## src/rtl/expr_cap_pkg.sv

```systemverilog
// Shared types, constants and the XOR fold for the expression-result capture stage.
package expr_cap_pkg;

  localparam int SIG_W      = 32;
  localparam int FOLD_MAX_W = 128;

  localparam logic [SIG_W-1:0] POLY_DEFAULT = 32'h04C11DB7;
  localparam logic [SIG_W-1:0] SEED_DEFAULT = 32'h00000000;

  typedef enum logic [1:0] {
    IDLE = 2'd0,
    RUN  = 2'd1,
    DONE = 2'd2
  } run_state_e;

  // Input is zero-extended to FOLD_MAX_W by the caller, so any DATA_W up to 128 folds correctly.
  function automatic logic [SIG_W-1:0] fold_chunks(input logic [FOLD_MAX_W-1:0] d);
    logic [SIG_W-1:0] acc;
    acc = '0;
    for (int i = 0; i < FOLD_MAX_W / SIG_W; i++) begin
      acc = acc ^ d[i*SIG_W +: SIG_W];
    end
    return acc;
  endfunction

endpackage

```

## src/rtl/expr_misr_core.sv

```systemverilog
// Signature register with shift/feedback/fold next-state logic.
module expr_misr_core
  import expr_cap_pkg::*;
#(
  parameter int               DATA_W = 90,
  parameter logic [SIG_W-1:0] POLY   = POLY_DEFAULT,
  parameter logic [SIG_W-1:0] SEED   = SEED_DEFAULT
) (
  input  logic              clk,
  input  logic              rst_n,
  input  logic              load_seed,
  input  logic              shift_en,
  input  logic [DATA_W-1:0] data,
  output logic [SIG_W-1:0]  sig,
  output logic [SIG_W-1:0]  sig_next
);

  logic [FOLD_MAX_W-1:0] data_ext;
  logic [SIG_W-1:0]      feedback;

  assign data_ext = FOLD_MAX_W'(data);
  assign feedback = sig[SIG_W-1] ? POLY : '0;
  assign sig_next = {sig[SIG_W-2:0], 1'b0} ^ feedback ^ fold_chunks(data_ext);

  always_ff @(posedge clk or negedge rst_n) begin
    if (!rst_n) begin
      sig <= SEED;
    end else if (load_seed) begin
      sig <= SEED;
    end else if (shift_en) begin
      sig <= sig_next;
    end
  end

endmodule

```

## src/rtl/expr_result_misr.sv

```systemverilog
// Run-control FSM, vector counter and handshake around the MISR core.
// Optional golden compare enabled by defining EXPR_MISR_GOLDEN_EN.
//
// state | meaning
// IDLE  | after reset, waiting for start
// RUN   | accepting vectors into the signature
// DONE  | run complete, signature and count held
module expr_result_misr
  import expr_cap_pkg::*;
#(
  parameter int               DATA_W  = 90,
  parameter logic [SIG_W-1:0] POLY    = POLY_DEFAULT,
  parameter logic [SIG_W-1:0] SEED    = SEED_DEFAULT,
  parameter int               NUM_VEC = 256,
  parameter logic [SIG_W-1:0] GOLDEN  = 32'h00000000
) (
  input  logic                           clk,
  input  logic                           rst_n,
  input  logic                           start,
  input  logic                           in_valid,
  output logic                           in_ready,
  input  logic [DATA_W-1:0]              in_data,
  output logic                           busy,
  output logic                           done,
  output logic [$clog2(NUM_VEC+1)-1:0]   vec_count,
  output logic [SIG_W-1:0]               signature,
  output logic                           pass
);

  localparam int CNT_W = $clog2(NUM_VEC + 1);
  localparam logic [CNT_W-1:0] LAST_IDX = CNT_W'(NUM_VEC - 1);

  run_state_e       state, state_next;
  logic             accept;
  logic             last_accept;
  logic             load_seed;
  logic [SIG_W-1:0] sig_next;

  assign accept      = in_valid && in_ready;
  assign last_accept = accept && (vec_count == LAST_IDX);
  assign load_seed   = start && (state != RUN);

  always_ff @(posedge clk or negedge rst_n) begin
    if (!rst_n) begin
      state <= IDLE;
    end else begin
      state <= state_next;
    end
  end

  always_comb begin
    state_next = state;
    unique case (state)
      IDLE:    if (start) state_next = RUN;
      RUN:     if (last_accept) state_next = DONE;
      DONE:    if (start) state_next = RUN;
      default: state_next = IDLE;
    endcase
  end

  // Handshake depends on state only, never on in_valid.
  always_comb begin
    in_ready = 1'b0;
    busy     = 1'b0;
    done     = 1'b0;
    unique case (state)
      RUN: begin
        in_ready = 1'b1;
        busy     = 1'b1;
      end
      DONE:    done = 1'b1;
      default: ;
    endcase
  end

  // Saturates at NUM_VEC because RUN is left on the accept that reaches it.
  always_ff @(posedge clk or negedge rst_n) begin
    if (!rst_n) begin
      vec_count <= '0;
    end else if (load_seed) begin
      vec_count <= '0;
    end else if (accept) begin
      vec_count <= vec_count + CNT_W'(1);
    end
  end

  expr_misr_core #(
    .DATA_W (DATA_W),
    .POLY   (POLY),
    .SEED   (SEED)
  ) u_core (
    .clk       (clk),
    .rst_n     (rst_n),
    .load_seed (load_seed),
    .shift_en  (accept),
    .data      (in_data),
    .sig       (signature),
    .sig_next  (sig_next)
  );

`ifdef EXPR_MISR_GOLDEN_EN
  // Compare the value being loaded on the DONE-entry edge, not the registered one.
  always_ff @(posedge clk or negedge rst_n) begin
    if (!rst_n) begin
      pass <= 1'b0;
    end else if (load_seed) begin
      pass <= 1'b0;
    end else if (last_accept) begin
      pass <= (sig_next == GOLDEN);
    end
  end
`else
  logic unused_golden;
  assign unused_golden = ^{GOLDEN, sig_next};
  assign pass          = 1'b0;
`endif

endmodule

```

## config.mk

```make
export PLATFORM = ihp-sg13g2
export DESIGN_NAME = expr_result_misr
export DESIGN_NICKNAME = d
export VERILOG_FILES = /design/src/rtl/expr_cap_pkg.sv /design/src/rtl/expr_misr_core.sv /design/src/rtl/expr_result_misr.sv
export SDC_FILE = /design/constraint.sdc
export NUM_CORES = 1
export LEC_CHECK = 0
export ABC_AREA = 1
export BUFFER_PORTS_ARGS = -buffer_cell sg13g2_buf_2
export CAP_MARGIN = 40
export CORE_ASPECT_RATIO = 0.7
export CORE_MARGIN = 24
export CORE_UTILIZATION = 46
export DETAILED_ROUTE_END_ITERATION = 10
export PLACE_DENSITY = 0.78
export SYNTH_ARGS = -nofsm -noshare
export SYNTH_HDL_FRONTEND = slang
export SYNTH_SLANG_ARGS = --single-unit
export TNS_END_PERCENT = 10
```

## constraint.sdc

```tcl
create_clock -name clk -period 1.08 [get_ports clk]
set_clock_uncertainty 0.05 [all_clocks]
set_input_delay 0.162 -clock clk [delete_from_list [all_inputs] [get_ports clk]]
set_output_delay 0.162 -clock clk [all_outputs]
set_load 0.01 [all_outputs]
```

# Word-level counts from Yosys, hierarchy flattened
# Cells that the tools add are included.
# op_classes
addsub,1
n_eq_ne,6
mux,10
n_bitwise,4
n_reduce_logical,7
# op_table
op,count
$xor A32 B32 Y32,3
$mux W32,2
$xor A32 B26 Y32,1
$mux W27,1
$mux W9,2
$add A9 B1 Y9 const B,1
$eq A9 B8 Y1 const B,1
$mux W2,2
$ne A2 B1 Y1 const B,2
$pmux W2 S2,1
$logic_and A1 B1 Y1,3
$eq A2 B1 Y1 const B,1
$eq A2 B2 Y1 const B,1
$logic_not A2 Y1,1
$mux W1,2
$ne A2 B2 Y1 const B,1
$reduce_and A2 Y1,1
$reduce_bool A2 Y1,1
$reduce_or A2 Y1,1
# word_totals
reg_bits,43
out_inout_bits,45

# Longest topological paths before layout
# Gate-level depths: netlist (run 1).
# depth
depth_word,6
mapped_depth,9

# Cells and area by module
# Synthesis (run 1) repeated with hierarchy kept, for this count alone.
# hier_totals
cells_unflattened,426
hier_area_um2,5543.0
# by_module_without_submodules
mod,n_inst,cells_per_inst,area_each_um2,seq_area_each_um2
expr_misr_core,1,350,4492.5,1567.6
expr_result_misr,1,76,1050.5,538.9

# Worst setup path after synthesis (run 1)
# OpenSTA, ideal clock, no wires.
# synth_path
path_type,flip-flop to flip-flop
startpoint,register vec_count[0]
endpoint,register vec_count[8]
setup_time_ns,0.118
t_arrival_ns,0.730
required_ns,0.912
path_slack_ns,0.182
stages_incl_launch_ff,6
path_buffers,0
path_cell_list,dfrbpq_1 -> nand3_1 -> inv_1 -> nand3_1 -> nand2b_1 -> nand2_1
# synth_between
elab_chain_cells,3
# synth_lines
item,line_no,rtl
start: declaration,expr_result_misr.sv:25,"output logic [$clog2(NUM_VEC+1)-1:0] vec_count,"
start signal: assignment,expr_result_misr.sv:83,vec_count <= vec_count + CNT_W'(1);
$add A9 B1 Y9,expr_result_misr.sv:83,
$mux W9,expr_result_misr.sv:82,end else if (accept) begin
$mux W9,expr_result_misr.sv:80,end else if (load_seed) begin
# Every way passes these cells. The select of a mux whose other input is x is not followed.
# A chain may end at the register's enable or synchronous reset.

# Worst setup path after layout (run 1)
# layout_path
startpoint,register state[0]
endpoint,register vec_count[5]
# layout_between
elab_chain_cells,4
elab_cells_between_ends,7
cone_classes,eq/ne (2); mux (2); reduce/logical (3)
# layout_lines
item,line_no,rtl
start: declaration,expr_result_misr.sv:33,"run_state_e state, state_next;"
start signal: assignment,expr_result_misr.sv:47,state <= state_next;
$eq A2 B1 Y1,expr_result_misr.sv:66,unique case (state)
$mux W1,expr_result_misr.sv:66,
$logic_and A1 B1 Y1,expr_result_misr.sv:39,assign accept = in_valid && in_ready;
$reduce_bool A2 Y1 (no source line),-,
# Several ways; a longest one is shown, not always the timed one.

==> results of run 1 <==
-- cell type report --
type	count	area, um^2
clock inverters	5	27.2
repair buffers	163	1460
fillers	569	3900
tie cells	1	7.26
flip-flops and latches	43	2110
clock buffers	9	131
inverters	30	171
multi-input cells	234	2490
-- placed cells by master, fill, tap and decap left out --
cell and instances:
o21ai_1 27, inv_2 1, tielo 1, buf_2 144
nand2_2 3, inv_4 1, and2_1 1, nand3_1 17
nand2_1 60, nor3_2 2, nor3_1 4, xnor2_1 81
dfrbpq_2 2, a21oi_1 9, a22oi_1 1, nor2_1 8
buf_1 17, buf_4 11, xor2_1 5, nand4_1 2
inv_1 33, nand2b_1 14, dfrbpq_1 41
-- flip-flops by register name, indices dropped and copies added, names as in the netlist --
| name | count |
|---|---|
| state | 2 |
| u_core.sig | 32 |
| vec_count | 9 |
-- power groups by stage --
stage / logic, uW / registers, uW / clock network (uW)
2_1_floorplan: 1280 / 3480 / 0
4_1_cts: 2320 / 3410 / 689
3_3_place_gp: 2250 / 3420 / 0
5_1_grt: 2570 / 3480 / 753
3_5_place_dp: 2310 / 3440 / 0
6_report: 2290 / 3410 / 671
-- worst max-delay path by stage --
stage	start	endpoint	slack, ps
final	state[0]	vec_count[5]	10
after global routing	state[1]	vec_count[5]	-30
after CTS	state[1]	vec_count[4]	0.4
after detailed placement	in_valid	u_core.sig[31]	-7
after global placement	in_valid	u_core.sig[31]	50
after floorplan	vec_count[0]	vec_count[8]	180
-- Yosys cell counts (all sizes together) --
cell type	count	share of area
nand4	2	0.0044
a21oi	9	0.017
nand2b	14	0.026
nor3	6	0.012
xor2	5	0.015
nand2	63	0.095
nor2	8	0.012
inv	30	0.034
dfrbpq	43	0.43
nand3	17	0.031
tielo	1	0.0015
and2	1	0.0018
o21ai	27	0.050
xnor2	81	0.24
buf	12	0.036
a22oi	1	0.0022
-- logic make-up after synthesis --
family | Yosys count | synth area share
buffers and inverters | 42 | 0.0701
and+or+nand+nor | 111 | 0.182
DFF | 43 | 0.426
xor gates and xnor gates | 86 | 0.252
AOI/OAI and AO/OA | 37 | 0.0682
other | 1 | 0.00147
-- per-stage QoR --
stage	util	area, um^2	TNS [ps]
2_1_floorplan	-	4950	0
3_3_place_gp	0.601	6190	0
3_5_place_dp	0.601	6190	-6.70
4_1_cts	0.617	6350	0
5_1_grt	0.621	6400	-75.0
6_report	0.621	6400	0
-- repair_timing --
item | 4_1_cts | 5_1_grt
pin swaps | 0 | 2
hold buffers | 0 | 0
gates resized for setup | 1 | 9
cloned | 0 | 0
setup endpoints to repair | 1 | 19
setup buffers | 0 | 3
-- per-layer routing --
| layer | GRT usage | vias up |
|---|---|---|
| Metal1 | - | 1358 |
| Metal2 | 0.169 | 1068 |
| Metal4 | 0 | 2 |
| Metal5 | 0 | - |
| Metal3 | 0.121 | 50 |
-- critical path, stage by stage, from the launching register on --
cell and delay, ps:
dfrbpq_1 210, nand3_1 190, nand2_2 90, buf_2 130
and2_1 110, nor2_1 40, nor3_1 110
==> reports/summary.txt, run 1 <==
Post-Place Worst Slack = -6.70 ps
Reg power frac = 0.535
Maximum clock frequency = 937 MHz
# IOs = 139
WL/cell = 25.5 um
Seq cells post-synth = 43
Crit start category = register
Max-fanout violation count = 0
Leak = 0.279 uW
Switching Share = 0.290
Post-Synthesis Cells = 320
Reg2reg start = state[0]
Row count = 22
Period utilization = 0.988
Overall Global Routing Usage = 0.0712
Clock slew at reported path FFs = 40 ps
Setup ws final = 12.9 ps
Clock latency on the worst-skew pair = 230 ps
Hold Path Origin = start
Worst vdd ir = 23.1 mV
Comb power frac = 0.360
Layout net count = 576
Sw power = 1850 uW
Post-route ant nets = 0
Metal4 WL = 240 um
Required @ worst endpoint = 1110 ps
Vias per cell = 5.11
Highest Signal Layer = Metal5
Hold Path Stages = 3
HPWL Detailed = 10,700 um
Area grow syn2layout = 29.3%
Slew headroom = 0.905
WHS = 82.1 ps
N_diodes = 0
Core Area = 10,300 um^2
Largest net degree at the start of global routing = 9
RSZ-0062 raised after global routing = true
Layout cell share with drive strength beyond 1 = 0.338
Worst Tran Pin Value = 239 ps
Port bufs = 137
Reg-to-reg endpoint = vec_count[5]
First-pass GRT wire length = 18,200 um
CTS tree = done
Syn Area/Cell = 15.5 um^2
Tapcells inserted = 0
Starting Density = 0.480
Slew Viols, Final = 0
Kind of critical path = register to register
Final cell count without fillers = 485
Violation count after the first detailed-route iteration = 128
Max Buffers Root-to-Sink = 2
Max cap viols = 0
Die area = 23,200 um^2
Pre-antenna DRT Iters = 4
Placed Instances = 468
Status = finished clean
Detailed-route via count = 2,478
DRC = 0
R2r worst-path depth = 6
Clock Power Share = 0.105
# H-tree levels = 3
Crit end category = register
Int Pwr = 4520 uW
Pwr Density = 996 nW/um^2
Crit Path Max Fanout = 6
Die X = 172 um
Post-route minimum period = 1070 ps
GRT overflow = 0
Number of global-route vias before repair = 2,706
Die height = 135 um
Register area share after synthesis = 0.426
DRT Wirelength = 12,400 um
Mapped Nets = 414
Netlist cell types = 22
CTS Buf Count = 9
Final Hold Viols = 0
Clock root buffer = buf_4
Metal3 routed WL = 5710 um
R2R Setup Slk = 10 ps
Endpoints failing setup = 0
Hold Path End = state[0]
Syn. warnings = 1
WP data arrival = 1100 ps
Antenna violations before repair = 0
TritonCTS sink count = 43
Final Wtd Congestion = 0.575
Hold WC Path Type = input pin to register
Power after layout = 6370 uW
Wl on Metal2 = 6400 um
Mapped cell area = 4950 um^2
(Power assumes the default switching activity.)
==> inputs of run 2 (changes only) <==
CORE_ASPECT_RATIO = 1.5   (was 0.7)
==> reports/summary.txt, run 2 (synthesis gave the netlist of run 1 again) <==
Status = finished clean
Row count = 32 (+45%)
Vias per cell = 5.08 (-0.49%)
Final Instance Area = 6420 um^2 (+0.40%)
WP data arrival = 1090 ps (about the same)
Max FFs per register = 32 (unchanged)
Detailed-route via count = 2,476 (-0.081%)
Slew Viols, Final = 0 (unchanged)
# H-tree levels = 3 (unchanged)
Reg power frac = 0.534 (about the same)
Die X = 133 um (-23%)
Port bufs = 137 (unchanged)
HPWL Detailed = 10,600 um (-1.4%)
Antenna violations before repair = 0 (unchanged)
Core Area = 10,200 um^2 (-0.77%)
Final Hold Viols = 0 (unchanged)
Setup Total Neg Slack = 0 ps (unchanged)
Kind of critical path = register to register
N_diodes = 0 (unchanged)
Max cap viols = 0 (unchanged)
GRT overflow = 0 (unchanged)
Endpoints failing setup = 0 (unchanged)
Maximum clock frequency = 988 MHz (+5.4%)
Pwr Density = 1000 nW/um^2 (+0.40%)
Leak = 0.274 uW (-1.6%)
CTS tree = done
DRT Wirelength = 12,300 um (-0.15%)
Post-route minimum period = 1010 ps (-54.4 ps)
Power after layout = 6420 uW (+0.80%)
Worst vdd ir = 9.33 mV (-60%)
Int Pwr = 4530 uW (about the same)
Clock latency on the worst-skew pair = 240 ps (about the same)
Clock root buffer = buf_4
Overall Global Routing Usage = 0.0727 (+0.00144)
Clock Power Share = 0.107 (+0.002)
Sw power = 1900 uW (+2.5%)
Post-route ant nets = 0 (unchanged)
Period utilization = 0.938 (-0.0504)
Worst Tran Pin Value = 207 ps (-31.4 ps)
Crit Path Max Fanout = 5 (-1)
TritonCTS sink count = 43 (unchanged)
Number of global-route vias before repair = 2,601 (-3.9%)
DRC = 0 (unchanged)
Slew headroom = 0.917 (+0.0125)
Max-fanout violation count = 0 (unchanged)
Pre-antenna DRT Iters = 4 (unchanged)
Clock slew at reported path FFs = 50 ps (about the same)
WHS = 96.4 ps (+14.3 ps)
Crit start category = register
Die area = 23,200 um^2 (+0.20%)
Largest net degree at the start of global routing = 9 (unchanged)
Hold WC Path Type = input pin to register
Max Buffers Root-to-Sink = 2 (unchanged)
Tapcells inserted = 0 (unchanged)
CTS Buf Count = 9 (unchanged)
Layout cell share with drive strength beyond 1 = 0.333 (-0.00550)
RSZ-0062 raised after global routing = true
Die height = 175 um (+30%)
Top flop regs = u_core.sig: 32 flops, vec_count: 9 flops, state: 2 flops
Violation count after the first detailed-route iteration = 126 (-1.6%)
Layout net count = 578 (+0.35%)
Highest-count cells in the layout ignoring fill and taps = buf_2, xnor2_1, nand2_1
Reg with most FFs = u_core.sig
Commonest non-fill, non-tap cell in the layout = buf_2
Final Wtd Congestion = 0.563 (-2.2%)
Crit end category = register
Area grow syn2layout = 29.9%
Switching Share = 0.295 (+0.00497)
Post-layout util = 0.629 (+0.00734)
Comb power frac = 0.359 (about the same)
WL/cell = 25.3 um (-0.56%)
Starting Density = 0.484 (+0.00375)
# IOs = 139 (unchanged)
Post-DP Area = 6240 um^2 (+0.85%)
First-pass GRT wire length = 18,200 um (about the same)
Required @ worst endpoint = 1160 ps (+50 ps)
-- run 2: cell type report --
| type | instances | area [um^2] |
|---|---|---|
| repair buffers | 165 | 1490 |
| clock inverters | 5 | 27.2 |
| multi-input cells | 234 | 2490 |
| clock buffers | 9 | 131 |
| inverters | 30 | 172 |
| flip-flops and latches | 43 | 2110 |
| tie cells | 1 | 7.26 |
| fillers | 564 | 3800 |
-- run 2: path summary, 6_finish.rpt --
path                       cells after the start              to         start  slack [ps]
max                                            8    vec_count[8]      state[1]          70
min                                            3  u_core.sig[31]   in_data[63]         100
max reg2reg                                    8    vec_count[8]      state[1]          70
min reg2reg                                    2    vec_count[3]  vec_count[3]         260
max in group asynchronous                      2        state[1]         rst_n         590
min in group asynchronous                      2  u_core.sig[29]         rst_n         250
-- run 2: power groups by stage --
stage	clock network (uW)	logic, uW	registers (uW)
floorplan	0	1280	3480
detailed placement	0	2320	3460
finish	685	2310	3430
global placement	0	2270	3440
CTS	696	2330	3440
global route	757	2560	3520
-- run 2: metal layers --
| metal | global-route usage | routed length, um | up-vias |
|---|---|---|---|
| Metal1 | - | - | 1364 |
| Metal2 | 0.191 | 6940 | 1075 |
| Metal3 | 0.109 | 5240 | 37 |
| Metal4 | 0 | 161 | 0 |
| Metal5 | 0 | 0 | - |
-- run 2: per-stage QoR --
step,setup WS [ps],instances
6_report,67.4,487
5_1_grt,-3.62,487
4_1_cts,24.5,486
2_1_floorplan,182,320
3_3_place_gp,60.2,472
3_5_place_dp,36.7,472
-- run 2: worst max-delay path, cell delays in order, from the launching register on --
cell and delay [ps]:
dfrbpq_1 210, inv_4 30, nand3_1 130, buf_1 120, inv_2 60, nand3_1 130, buf_1 100, nand3_1 40
nand2_1 50
-- run 2: timing repair --
item,CTS,global route
hold buffers,0,0
setup endpoints to repair,0,15
setup buffers,0,1
endpoints found under the hold margin,0,0
gates resized for setup,0,5
